**src/rtl/ram_arbiter.sv**
```systemverilog
// Two-core shared RAM port arbiter: data-over-instruction priority, round-robin
// between cores, fixed-length data bursts and age-based instruction promotion.
module ram_arbiter #(
    parameter int BURST   = 2,
    parameter int AGE_MAX = 15
) (
    input  logic             CLK,
    input  logic             RST,
    input  logic [1:0]       iREN,
    input  logic [1:0][31:0] iaddr,
    input  logic [1:0]       dREN,
    input  logic [1:0]       dWEN,
    input  logic [1:0][31:0] daddr,
    input  logic [1:0][31:0] dstore,
    output logic [1:0]       iwait,
    output logic [1:0]       dwait,
    output logic [1:0][31:0] iload,
    output logic [1:0][31:0] dload,
    output logic             ramREN,
    output logic             ramWEN,
    output logic [31:0]      ramaddr,
    output logic [31:0]      ramstore,
    input  logic [31:0]      ramload,
    input  logic [1:0]       ramstate
);

    typedef enum logic {IDLE, GRANT} state_t;

    localparam logic       KIND_I     = 1'b0;
    localparam logic       KIND_D     = 1'b1;
    localparam logic [1:0] RAM_ACCESS = 2'd2;
    localparam logic [1:0] WLAST      = 2'(BURST - 1);
    localparam logic [3:0] AGE_SAT    = 4'(AGE_MAX);

    state_t          state_q, state_d;
    logic            gcore_q, gcore_d;
    logic            gkind_q, gkind_d;
    logic            last_q, last_d;
    logic [1:0]      wcnt_q, wcnt_d;
    logic [1:0][3:0] age_q, age_d;

    logic       live;
    logic       any_req;
    logic       pick_core;
    logic       pick_kind;
    logic [1:0] promo;
    logic [1:0] dreq;

    // Tie between both cores goes to the one that was not granted last.
    function automatic logic pick(input logic [1:0] v, input logic last);
        if (v == 2'b11) return !last;
        return v[1];
    endfunction

    assign iload = {ramload, ramload};
    assign dload = {ramload, ramload};

    always_comb begin
        for (int c = 0; c < 2; c++) begin
            promo[c] = iREN[c] && (age_q[c] == AGE_SAT);
        end
        dreq      = dREN | dWEN;
        any_req   = |{iREN, dreq};
        pick_kind = KIND_I;
        pick_core = pick(iREN, last_q);
        if (|promo) begin
            pick_core = pick(promo, last_q);
        end else if (|dreq) begin
            pick_kind = KIND_D;
            pick_core = pick(dreq, last_q);
        end
    end

    // RAM drive comes from the granted requester's live inputs; no ramstate here.
    always_comb begin
        ramREN   = 1'b0;
        ramWEN   = 1'b0;
        ramaddr  = '0;
        ramstore = '0;
        live     = 1'b0;
        if (state_q == GRANT) begin
            if (gkind_q == KIND_I) begin
                live = iREN[gcore_q];
                if (live) begin
                    ramREN  = 1'b1;
                    ramaddr = iaddr[gcore_q];
                end
            end else begin
                live = dREN[gcore_q] | dWEN[gcore_q];
                if (dWEN[gcore_q]) begin
                    ramWEN   = 1'b1;
                    ramaddr  = daddr[gcore_q];
                    ramstore = dstore[gcore_q];
                end else if (dREN[gcore_q]) begin
                    ramREN  = 1'b1;
                    ramaddr = daddr[gcore_q];
                end
            end
        end
    end

    always_comb begin
        state_d = state_q;
        gcore_d = gcore_q;
        gkind_d = gkind_q;
        last_d  = last_q;
        wcnt_d  = wcnt_q;
        iwait   = 2'b11;
        dwait   = 2'b11;
        case (state_q)
            IDLE: begin
                if (any_req) begin
                    state_d = GRANT;
                    gcore_d = pick_core;
                    gkind_d = pick_kind;
                    last_d  = pick_core;
                    wcnt_d  = 2'd0;
                end
            end
            GRANT: begin
                if (!live) begin
                    state_d = IDLE;
                end else if (ramstate == RAM_ACCESS) begin
                    if (gkind_q == KIND_I) begin
                        iwait[gcore_q] = 1'b0;
                        state_d        = IDLE;
                    end else begin
                        dwait[gcore_q] = 1'b0;
                        if (wcnt_q == WLAST) state_d = IDLE;
                        else                 wcnt_d  = wcnt_q + 2'd1;
                    end
                end
            end
            default: state_d = IDLE;
        endcase
    end

    // An instruction counts as granted both when picked and while being served.
    always_comb begin
        for (int c = 0; c < 2; c++) begin
            if (!iREN[c]
                || (state_q == IDLE && any_req && pick_kind == KIND_I && pick_core == 1'(c))
                || (state_q == GRANT && gkind_q == KIND_I && gcore_q == 1'(c))) begin
                age_d[c] = 4'd0;
            end else if (age_q[c] != AGE_SAT) begin
                age_d[c] = age_q[c] + 4'd1;
            end else begin
                age_d[c] = age_q[c];
            end
        end
    end

    always_ff @(posedge CLK or posedge RST) begin
        if (RST) begin
            state_q <= IDLE;
            gcore_q <= 1'b0;
            gkind_q <= KIND_I;
            last_q  <= 1'b1;
            wcnt_q  <= 2'd0;
            age_q   <= '0;
        end else begin
            state_q <= state_d;
            gcore_q <= gcore_d;
            gkind_q <= gkind_d;
            last_q  <= last_d;
            wcnt_q  <= wcnt_d;
            age_q   <= age_d;
        end
    end

endmodule

```
**config.mk**
```make
export PLATFORM = asap7
export DESIGN_NAME = ram_arbiter
export DESIGN_NICKNAME = d
export VERILOG_FILES = /design/src/rtl/ram_arbiter.sv
export SDC_FILE = /design/constraint.sdc
export NUM_CORES = 1
export LEC_CHECK = 0
export BUFFER_PORTS_ARGS = -buffer_cell BUFx3_ASAP7_75t_R
export CORE_AREA = 1 1 13.8 14
export CORNER = WC
export DETAILED_ROUTE_END_ITERATION = 10
export DIE_AREA = 0 0 14.8 15
export PLACE_DENSITY = 0.68
export SLEW_MARGIN = 20
export SYNTH_ARGS = -nofsm -noshare
export SYNTH_HDL_FRONTEND = slang
export SYNTH_SLANG_ARGS = --single-unit
```
**constraint.sdc**
```tcl
# times in ps, capacitances in fF
create_clock -name CLK -period 582 [get_ports CLK]
set_input_delay 58.2 -clock CLK [delete_from_list [all_inputs] [get_ports CLK]]
set_output_delay 58.2 -clock CLK [all_outputs]
set_load 0.5 [all_outputs]
```
After elaboration in Yosys (flattened, before gate mapping)
Index checks and enable logic that the tools add are counted.
Storage, ports and cells
  flip-flop bits (word level): 14
  word-level logic and storage cells: 130
  output and inout bits: 198
  latch bits: 0
  bits in writable memories: 0
  memories kept: 0
  ROM bits: 0
  input port bits: 234
Operators by class
  multiplexer cells: 72
  add/sub/neg operators: 3
  bitwise logic cells: 8
  reductions and logical operators: 24
  div/mod/pow operators: 0
  multipliers: 0
  shift operators: 0
  $lt $le $gt $ge: 2
  equality and inequality tests: 14
Operator list (number)
  32-bit two-way mux: 14
  1-bit two-way mux: 38
  2-bit two-way mux: 13
  4-bit two-way mux: 4
  1-bit logical AND: 10
  4-bit by 1-bit adder with 4-bit output, second input constant: 2
  2-bit equality test, second input constant: 4
  4-bit equality test, second input constant: 2
  4-bit inequality test, second input constant: 2
  2-bit by 1-bit inequality test with 1-bit output, second input constant: 3
  1-bit NOT: 5
  5-bit AND reduction: 1
  1-bit logical OR: 4
  2-bit inequality test, second input constant: 2
  2-bit one-hot mux with 2 select lines: 1
  2-bit nonzero test: 2
  2-bit OR reduction: 2
  4-bit OR reduction: 1
  1-bit logical NOT: 3
  2-bit by 1-bit adder with 2-bit output, second input constant: 1
  2-bit by 1-bit equality test with 1-bit output, second input constant: 1
  1-bit by 2-bit < comparator with 1-bit output, second input constant: 1
  2-bit NOT: 1
  2-bit OR: 1
  other kinds (5): 5

Logic depth before layout (Yosys ltp)
Gate-level depths: netlist of run 1.
  depth in word-level cells: 13
  depth in mapped cells: 7

Least setup slack after synthesis of run 1
No wires, ideal clock.
  kind: register -> register
  from: register age_q[0] in the netlist's numbering
  to: register age_q[5] in the netlist's numbering
  arrival time: 416.3 ps
  path slack: 155.1 ps
  clock period less this slack: 426.9 ps
  stages on the path, launching flop included: 7
  buffers on the path: 1
  cell sequence: DFFASRHQNx1 OR3x1 OR3x1 AO21x1 OR3x1 OA211x2 BUFx6f
Between the ends
  word-level cells in the longest chain between the ends: 11
  elaborated cells between the ends (all ways): 16
  those cells by class: eq/ne: 2; mux: 6; bitwise: 1; reduce/logical: 7
RTL lines
  from (decl): line 40  | logic [1:0][3:0] age_q, age_d;
  from (signal assigned): line 167  | age_q <= age_d;
  4-bit equality test (*): line 60  | promo[c] = iREN[c] && (age_q[c] == AGE_SAT);
  1-bit logical AND (*): line 60
  2-bit equality test: line 51  | if (v == 2'b11) return !last;
  1-bit two-way mux: line 51
  1-bit two-way mux: line 66  | if (|promo) begin
  1-bit two-way mux: line 52  | return v[1];
  1-bit two-way mux: line 66
  1-bit logical AND (*): line 142  | || (state_q == IDLE && any_req && pick_kind == KIND_I && pick_core == 1'(c))
  1-bit logical OR (*): line 142
  1-bit logical OR (*): line 143  | || (state_q == GRANT && gkind_q == KIND_I && gcore_q == 1'(c))) begin
  4-bit two-way mux / 2-bit nonzero test (equally long branches)
Every way passes the cells marked *; elsewhere a longest branch is shown, timed or not. The select of a mux whose other input is x is not followed.
A chain may end at the register's enable or synchronous reset.

Final worst setup path of run 1
  from: register gcore_q
  to: output ramaddr[1]
Between the ends
  word-level cells in the longest chain between the ends: 6
  elaborated cells between the ends (all ways): 15
  those cells by class: mux: 15
RTL lines
  from (decl): line 36  | logic gcore_q, gcore_d;
  from (signal assigned): line 163  | gcore_q <= gcore_d;
  32-bit two-way mux (implied by the code) / 1-bit two-way mux (equally long branches) (2 in a row): line 92, 96, 94
  32-bit two-way mux: line 94  | end else if (dREN[gcore_q]) begin
  32-bit two-way mux: line 90  | if (dWEN[gcore_q]) begin
  32-bit two-way mux (*): line 82  | if (gkind_q == KIND_I) begin
  32-bit two-way mux (*): line 81  | if (state_q == GRANT) begin
  to (decl): line 21  | output logic [31:0] ramaddr,
Marks and branches as above.

==> results of run 1 <==
[layer usage]
metal / GRT usage, % / part of all wire [%]
M5: 3.69 / 9.3
M3: 15.3 / 41
M6: 1.24 / 1.5
M2: 17.4 / 32
M4: 3.68 / 16
M7: 0 / 0
[metrics by stage]
stage	util, %	cell area [µm²]	power, mW
2_1_floorplan	-	50.4	0.285
3_3_place_gp	40.3	65.2	0.371
3_5_place_dp	40.3	65.2	0.376
4_1_cts	40.6	65.7	0.395
5_1_grt	40.7	65.8	0.413
6_report	40.7	65.8	0.395
[timing repair]
action                     CTS  global route
setup buffers                0             0
resized for setup            1             6
setup endpoints to repair   32            35
[logic make-up (layout without fill, tap and decap cells)]
logic type	Yosys count	after routing	synth area share (%)
other cells	1	14	0.0877
compound gates	161	161	32.5
flops	14	14	10.6
xor+xnor	2	2	0.643
buf+inv	185	299	26.3
simple gates	168	168	29.8
[flip-flops by register name, summed over array words and instances (netlist names)]
name     cells
age_q        8
gcore_q      1
state_q      1
wcnt_q       2
gkind_q      1
last_q       1
[power by group through the flow]
stage          Combinational [mW]  Clock [mW]  Sequential [mW]
3_3_place_gp                0.339           0           0.0321
2_1_floorplan               0.254           0           0.0306
3_5_place_dp                0.343           0           0.0323
5_1_grt                     0.360      0.0200           0.0327
6_report                    0.344      0.0192           0.0322
4_1_cts                     0.344      0.0192           0.0320
[how the worst max path moves through the flow]
stage             start      endpoint  slack (ps)  cells after the start
2_1_floorplan  age_q[0]      age_q[5]         155                      6
3_3_place_gp    gcore_q  ramstore[19]          71                      6
3_5_place_dp    gcore_q  ramstore[19]          58                      6
4_1_cts         gcore_q  ramstore[19]           2                      6
5_1_grt         gcore_q  ramstore[19]         0.9                      6
6_report        gcore_q    ramaddr[1]          13                      5
[cell usage after synthesis]
library cell  instances  area [µm²]
AND2x2              102        8.92
AND3x1               39        3.41
AND5x1                1       0.117
AO21x1              104        9.10
AO22x1               32        4.20
AOI211x1              1       0.175
AOI21x1               3       0.350
AOI22x1               2       0.292
BUFx2               166        12.1
BUFx6f                2       0.292
DFFASRHQNx1          14        5.31
INVx1                17       0.744
NAND2x1               8       0.700
NOR2x1                5       0.437
NOR3x1                1       0.160
OA211x2               7       0.816
OA21x2                8       0.816
OAI21x1               4       0.467
OR2x2                 3       0.262
OR3x1                 6       0.525
OR4x1                 3       0.306
TIEHIx1               1      0.0437
XOR2x2                2       0.321
[cell type report]
class | count | area, µm²
clock buffer | 4 | 0.481
fill | 768 | 96.0
inverter | 17 | 0.787
multi-input combinational | 331 | 31.4
sequential | 14 | 5.31
tap | 94 | 2.74
tie | 14 | 0.612
timing repair buffer | 278 | 24.5
==> impl_metrics.json, run 1 <==
{
  "fmax_mhz": 1760,
  "drt.antenna.violating_nets": 0,
  "wl_m4_um": 270,
  "synthesis.area_um2": 49.9,
  "synth_cells": 531,
  "tightest_slew_ps": 245,
  "cp_data_required_time_ps": 524,
  "setup_violations": 0,
  "synth-seq-cells": 14,
  "p_switching_uw": 156,
  "grt_pass1_vias": 4711,
  "timing.slew.headroom_pct": 23.5,
  "reg2reg_slack_ps": 135,
  "clock_sinks": 14,
  "leakagePower_nw": 908,
  "status": "finished clean",
  "area_delta_synth_final_pct": 31.9,
  "worst_slack_ps": 13.0,
  "final.period_utilization_pct": 97.8,
  "finalSetupTns_ps": 0,
  "hold_viol": 0,
  "dr.pass1.iters": 2,
  "drive_gt1_share_pct": 61.7,
  "crit_family": "flip-flops",
  "die_h_um": 15,
  "dp_hpwl_um": 1360,
  "wl_m2_um": 520,
  "worstPathMaxFanout": 66,
  "p_int_uw": 239,
  "syn_avg_cell_area_um2": 0.0939,
  "endpoint_kind": "output pin",
  "cts_tree": "built",
  "final_cell_mix": "BUFx3, AO21x1, AND2x2",
  "path_common_cell": "BUFx3",
  "r2r_cells": 5,
  "grt_max_degree": 75,
  "hold_path_class": "in2async",
  "slew_viol_final": 0,
  "wl_per_cell_um": 2.18,
  "ys_seq_area_share_pct": 10.6,
  "p_sw_share_pct": 39.4,
  "clock_latency_ps": 71,
  "dp.cells": 748,
  "place_ws_ps": 57.6,
  "r2r-end": "wcnt_q[0]",
  "slowest_delay_ps": 128,
  "fin_nets": 893,
  "grt_pass1_wl_um": 2420,
  "rsz0062_at_grt": "no",
  "rows": 47,
  "seq_power_share_pct": 8.1,
  "antenna_cells": 0,
  "cts-root-buf": "BUFx4",
  "ios": 432,
  "crit_slowest_cell": "DFFASRHQNx1",
  "numCtsBuffers": 3,
  "drt-total-wl_um": 1640,
  "min_period_ps": 569,
  "cts_max_path_buffers": 2,
  "gp_congestion": 0.561,
  "grt_overflow_total": 0,
  "r2r-start": "gcore_q",
  "crit_buf_inv": 2,
  "powerDensity_mw_per_mm2": 6010,
  "final_common_cell": "BUFx3",
  "path_cells": "BUFx3 -> AND2x2 -> AO21x1 -> AO22x1 -> BUFx3",
  "cp.arrival_ps": 511,
  "finalNonFillerCells": 752,
  "start_kind": "register",
  "irDropWorstVdd_mv": 1.72,
  "p_comb_share_pct": 87.0,
  "drtIter0Drc": 133,
  "htreeDepth": 1,
  "grt_use_total_pct": 8.29,
  "clkPwrFrac_pct": 4.9,
  "dieArea_um2": 222,
  "clkTransAtPathRegs_ps": 28,
  "vias": 4986,
  "synth-warning-count": 1,
  "fin_worst_skew_ps": 3.16,
  "die_w_um": 14.8,
  "whs_ps": 31.4,
  "ctsHoldBuffers": 0,
  "viasPerCell": 6.63,
  "core_um2": 162,
  "drc_errors": 0,
  "wl_m3_um": 674,
  "initial_core_util_pct": 30.8,
  "yosysUniqueCellTypes": 23,
  "cap_violations": 0,
  "critPathKind": "reg2out",
  "portBuffers": 271
}
Power figures use the tool's default switching activity.
==> run 2, diff against run 1 <==
Settings changed: GPL_TIMING_DRIVEN from default to 0.
==> impl_metrics.json, run 2 (same netlist as run 1, synthesis figures left out) <==
{
  "grt_pass1_vias": 5871,
  "vias": 6164,
  "grt_pass1_wl_um": 3190,
  "wl_m3_um": 879,
  "cts-root-buf": "BUFx4",
  "largest_reg_flops": 8,
  "drc_errors": 0,
  "hold_path_class": "in2async",
  "viasPerCell": 5.93,
  "clock_latency_ps": 70,
  "portBuffers": 399,
  "dr.pass1.iters": 3,
  "clkTransAtPathRegs_ps": 26,
  "min_period_ps": 547,
  "drive_gt1_share_pct": 73.3,
  "fmax_mhz": 1830,
  "nFillCells": 1020,
  "fin_nets": 1182,
  "top_register": "age_q",
  "final_cell_area_um2": 88.4,
  "rows": 47,
  "wl_per_cell_um": 2.12,
  "cp_data_required_time_ps": 524,
  "final.period_utilization_pct": 94.1,
  "cts_tree": "built",
  "ios": 432,
  "final_common_cell": "BUFx3",
  "start_kind": "register",
  "drt-total-wl_um": 2200,
  "cp.arrival_ps": 489,
  "top_regs": "age_q: 8 flops, wcnt_q: 2 flops",
  "grt_max_degree": 15,
  "cts_setup_buffers": 0,
  "powerDensity_mw_per_mm2": 4970,
  "grt_overflow_total": 0,
  "die_w_um": 14.8,
  "ctsHoldBuffers": 0,
  "irDropWorstVdd_mv": 1.36,
  "core_um2": 162,
  "grt_use_total_pct": 11.3,
  "finalSetupTns_ps": 0,
  "rsz0062_at_grt": "no",
  "cap_violations": 0,
  "worst_slack_ps": 34.5,
  "dp_hpwl_um": 1940,
  "cts_max_path_buffers": 2,
  "die_h_um": 15,
  "wl_m4_um": 421,
  "tightest_slew_ps": 194,
  "initial_core_util_pct": 30.8,
  "timing.slew.headroom_pct": 39.3,
  "gp_congestion": 0.581,
  "dieArea_um2": 222,
  "critPathKind": "reg2out",
  "htreeDepth": 1,
  "area_delta_synth_final_pct": 77.4,
  "regArea_um2": 5.31,
  "wl_m2_um": 704,
  "endpoint_kind": "output pin",
  "dpl_cell_area_um2": 88.1,
  "place_ws_ps": 93.2,
  "final_util_pct": 54.7,
  "leakagePower_nw": 1240,
  "status": "finished clean",
  "final_cell_mix": "BUFx3, BUFx2, AO21x1",
  "clock_sinks": 14,
  "fin_worst_skew_ps": 2.75,
  "top_layer_used": "M5",
  "antenna_cells": 0,
  "slew_viol_final": 0,
  "numCtsBuffers": 3,
  "hold_viol": 0,
  "drt.antenna.violating_nets": 0,
  "multi_input_area_um2": 31.4,
  "drtIter0Drc": 151,
  "worstPathMaxFanout": 10,
  "setup_violations": 0
}
run 2: power breakdown:
part	total [mW]	switching (mW)	internal [mW]
Clock	0.0140	0.00677	0.00726
Sequential	0.0313	0.00657	0.0247
Combinational	0.394	0.157	0.236
Total	0.440	0.171	0.268
run 2: through the flow:
step                      power (mW)  hold slack (ps)  instances
final                          0.440             33.1       1040
after floorplan                0.285             75.7        544
after detailed placement       0.427             92.0       1037
after global placement         0.427             92.2       1037
after global routing           0.462             37.2       1040
after CTS                      0.442             36.4       1040
run 2: what timing repair did:
action | CTS | global route
resized for setup | 0 | 1
hold endpoints to repair | 0 | 0
endpoints found under the setup margin | 0 | 30
run 2: cell type report:
| type | instances | share of cell area [%] |
|---|---|---|
| plain buffers | 168 | 14.0 |
| clock buffers | 3 | 0.346 |
| inverters | 17 | 0.841 |
| multi-input cells | 331 | 35.5 |
| flip-flops and latches | 14 | 6.00 |
| well taps | 94 | 3.10 |
| tie cells | 14 | 0.692 |
| repair buffers | 399 | 39.5 |
run 2: routing by layer:
layer / up-vias / track usage (%)
M7: - / 0
M6: 0 / 0
M5: 0 / 5.16
M4: 217 / 7.98
M3: 602 / 20.3
M2: 2864 / 22.2
M1: 2481 / -
run 2: path summary, 6_finish.rpt:
| check | startpoint | to | slack, ps | depth (start not counted) |
|---|---|---|---|---|
| max in group asynchronous | RST | last_q | 464 | 2 |
| min in group CLK | iREN[1] | age_q[7] | 45 | 3 |
| worst max register to register | age_q[0] | age_q[5] | 132 | 6 |
| worst min-delay path | RST | age_q[7] | 33 | 2 |
| worst min register to register | wcnt_q[1] | wcnt_q[1] | 92 | 1 |
| worst max-delay path | gkind_q | ramaddr[1] | 35 | 7 |
run 2: critical path, cell delays in order, from the launching register on:
cell and delay (ps):
DFFASRHQNx1 81, BUFx2 53, NOR2x2 41, OA211x2 69, BUFx2 44, BUFx2 50, AO22x1 49, BUFx3 30
==> run 3, diff against run 2 <==
Settings changed: GPL_TIMING_DRIVEN 0 to 1.
Clock period 582 ps to 638 ps, I/O delays scaled along.
==> impl_metrics.json, run 3 (same netlist as run 1, synthesis figures left out) <==
{
  "rows": 47,
  "r2r_cells": 6,
  "gp_congestion": 0.576,
  "dr.pass1.iters": 4,
  "dieArea_um2": 222,
  "crit_slowest_cell": "DFFASRHQNx1",
  "drtIter0Drc": 147,
  "min_period_ps": 608,
  "rsz0062_at_grt": "no",
  "final_cell_mix": "BUFx3, AO21x1, AND2x2",
  "startpoint": "gcore_q",
  "cp.arrival_ps": 544,
  "path_cells": "BUFx2 -> OR3x1 -> OA211x2 -> AND2x2 -> NAND2x1 -> BUFx3",
  "r2r-end": "wcnt_q[0]",
  "critPathCapture": "dwait[0]",
  "r2r-start": "gcore_q",
  "slew_viol_final": 0,
  "irDropWorstVdd_mv": 2.51,
  "hold_viol": 0,
  "cts-root-buf": "BUFx4",
  "timing.slew.headroom_pct": 23.1,
  "critPathKind": "reg2out",
  "fmax_mhz": 1640,
  "cap_violations": 0,
  "grt_overflow_total": 0,
  "p_int_uw": 222,
  "endpoint_kind": "output pin",
  "core_um2": 162,
  "finalNonFillerCells": 755,
  "start_kind": "register",
  "setup_violations": 0,
  "final.period_utilization_pct": 95.3,
  "fin_worst_skew_ps": 3.01,
  "largest_reg_flops": 8,
  "powerDensity_mw_per_mm2": 5530,
  "cp_data_required_time_ps": 574,
  "final_common_cell": "BUFx3",
  "area_delta_synth_final_pct": 32.7,
  "drc_errors": 0,
  "slowest_delay_ps": 124,
  "cts_max_path_buffers": 2,
  "whs_ps": 38.1,
  "drive_gt1_share_pct": 61.7,
  "clkTransAtPathRegs_ps": 27,
  "wl_per_cell_um": 2.18,
  "viasPerCell": 6.63,
  "p_switching_uw": 143,
  "status": "finished clean",
  "top_register": "age_q",
  "vias": 5006,
  "numCtsBuffers": 3,
  "p_sw_share_pct": 39.0,
  "tightest_slew_ps": 246,
  "grt_max_degree": 67,
  "die_w_um": 14.8,
  "seq_power_share_pct": 8.0,
  "leakagePower_nw": 911,
  "htreeDepth": 1,
  "clock_sinks": 14,
  "grt_use_total_pct": 8.26,
  "final_util_pct": 40.9,
  "grt_pass1_wl_um": 2400,
  "dp.cells": 749,
  "dp_hpwl_um": 1350,
  "ctsHoldBuffers": 0,
  "ios": 432,
  "portBuffers": 271,
  "cts_setup_buffers": 0,
  "p_total_uw": 366,
  "antenna_cells": 0,
  "worstPathMaxFanout": 34,
  "nFillCells": 812,
  "reg2reg_slack_ps": 133,
  "initial_core_util_pct": 30.8,
  "drt-total-wl_um": 1650,
  "clkPwrFrac_pct": 4.7,
  "cts_resized": 0,
  "top_regs": "age_q: 8 flops, wcnt_q: 2 flops",
  "grt_pass1_vias": 4625,
  "finalSetupTns_ps": 0,
  "p_comb_share_pct": 87.3,
  "hold_path_class": "in2async",
  "cts_tree": "built",
  "drt.antenna.violating_nets": 0,
  "clock_latency_ps": 70,
  "fin_nets": 896,
  "die_h_um": 15
}
==> run 3: changes by cell type in the layout (fill, tap and decap cells not counted) <==
cell and change:
BUFx2 -160, BUFx3 -126, BUFx12f +2, BUFx6f -2
BUFx8 +1, INVx1 -1, INVx4 +1, NOR2x1 +1
NOR2x2 -1
==> run 3: final cells by class <==
class | instances | area [µm²] | area share (%)
tie cells | 14 | 0.612 | 0.926
flip-flops and latches | 14 | 5.31 | 8.02
multi-input cells | 331 | 31.4 | 47.4
well taps | 94 | 2.74 | 4.14
repair buffers | 281 | 24.8 | 37.6
inverters | 17 | 0.787 | 1.19
clock buffers | 4 | 0.481 | 0.727
==> run 3: worst min-delay path by stage <==
stage,startpoint,endpoint,cells after the start
floorplan,RST,age_q[0],1
global placement,wcnt_q[1],wcnt_q[1],1
detailed placement,wcnt_q[1],wcnt_q[1],1
CTS,RST,gcore_q,2
global route,RST,gcore_q,2
finish,RST,age_q[3],2
==> run 3: power groups by stage <==
stage               clock network (mW)  registers, mW  logic, mW
floorplan                            0         0.0280      0.232
global placement                     0         0.0293      0.311
detailed placement                   0         0.0295      0.314
CTS                             0.0177         0.0291      0.314
global route                    0.0184         0.0296      0.335
finish                          0.0172         0.0291      0.320
==> run 3: through the flow <==
stage | setup WS (ps) | cell area, µm²
final | 30.0 | 66.1
after global routing | 9.82 | 66.1
after CTS | 23.5 | 65.6
after detailed placement | 106 | 65.1
after global placement | 109 | 65.1
after floorplan | 211 | 50.4
==> run 3: critical path, delay by kind of cell, from the launching register on <==
family,cells,cell delay [ps]
simple gates,3,138
flops,1,124
compound gates,1,104
buf+inv,2,104
==> run 3: per-layer routing <==
| metal | part of all wire [%] | GRT usage (%) | vias up | wire length (µm) |
|---|---|---|---|---|
| M1 | - | - | 1910 | - |
| M2 | 31 | 17.6 | 2354 | 515 |
| M3 | 40 | 14.8 | 441 | 664 |
| M4 | 17 | 3.52 | 222 | 282 |
| M5 | 9.8 | 4.09 | 79 | 161 |
| M6 | 1.5 | 1.24 | 0 | 24 |
| M7 | 0 | 0 | - | 0 |
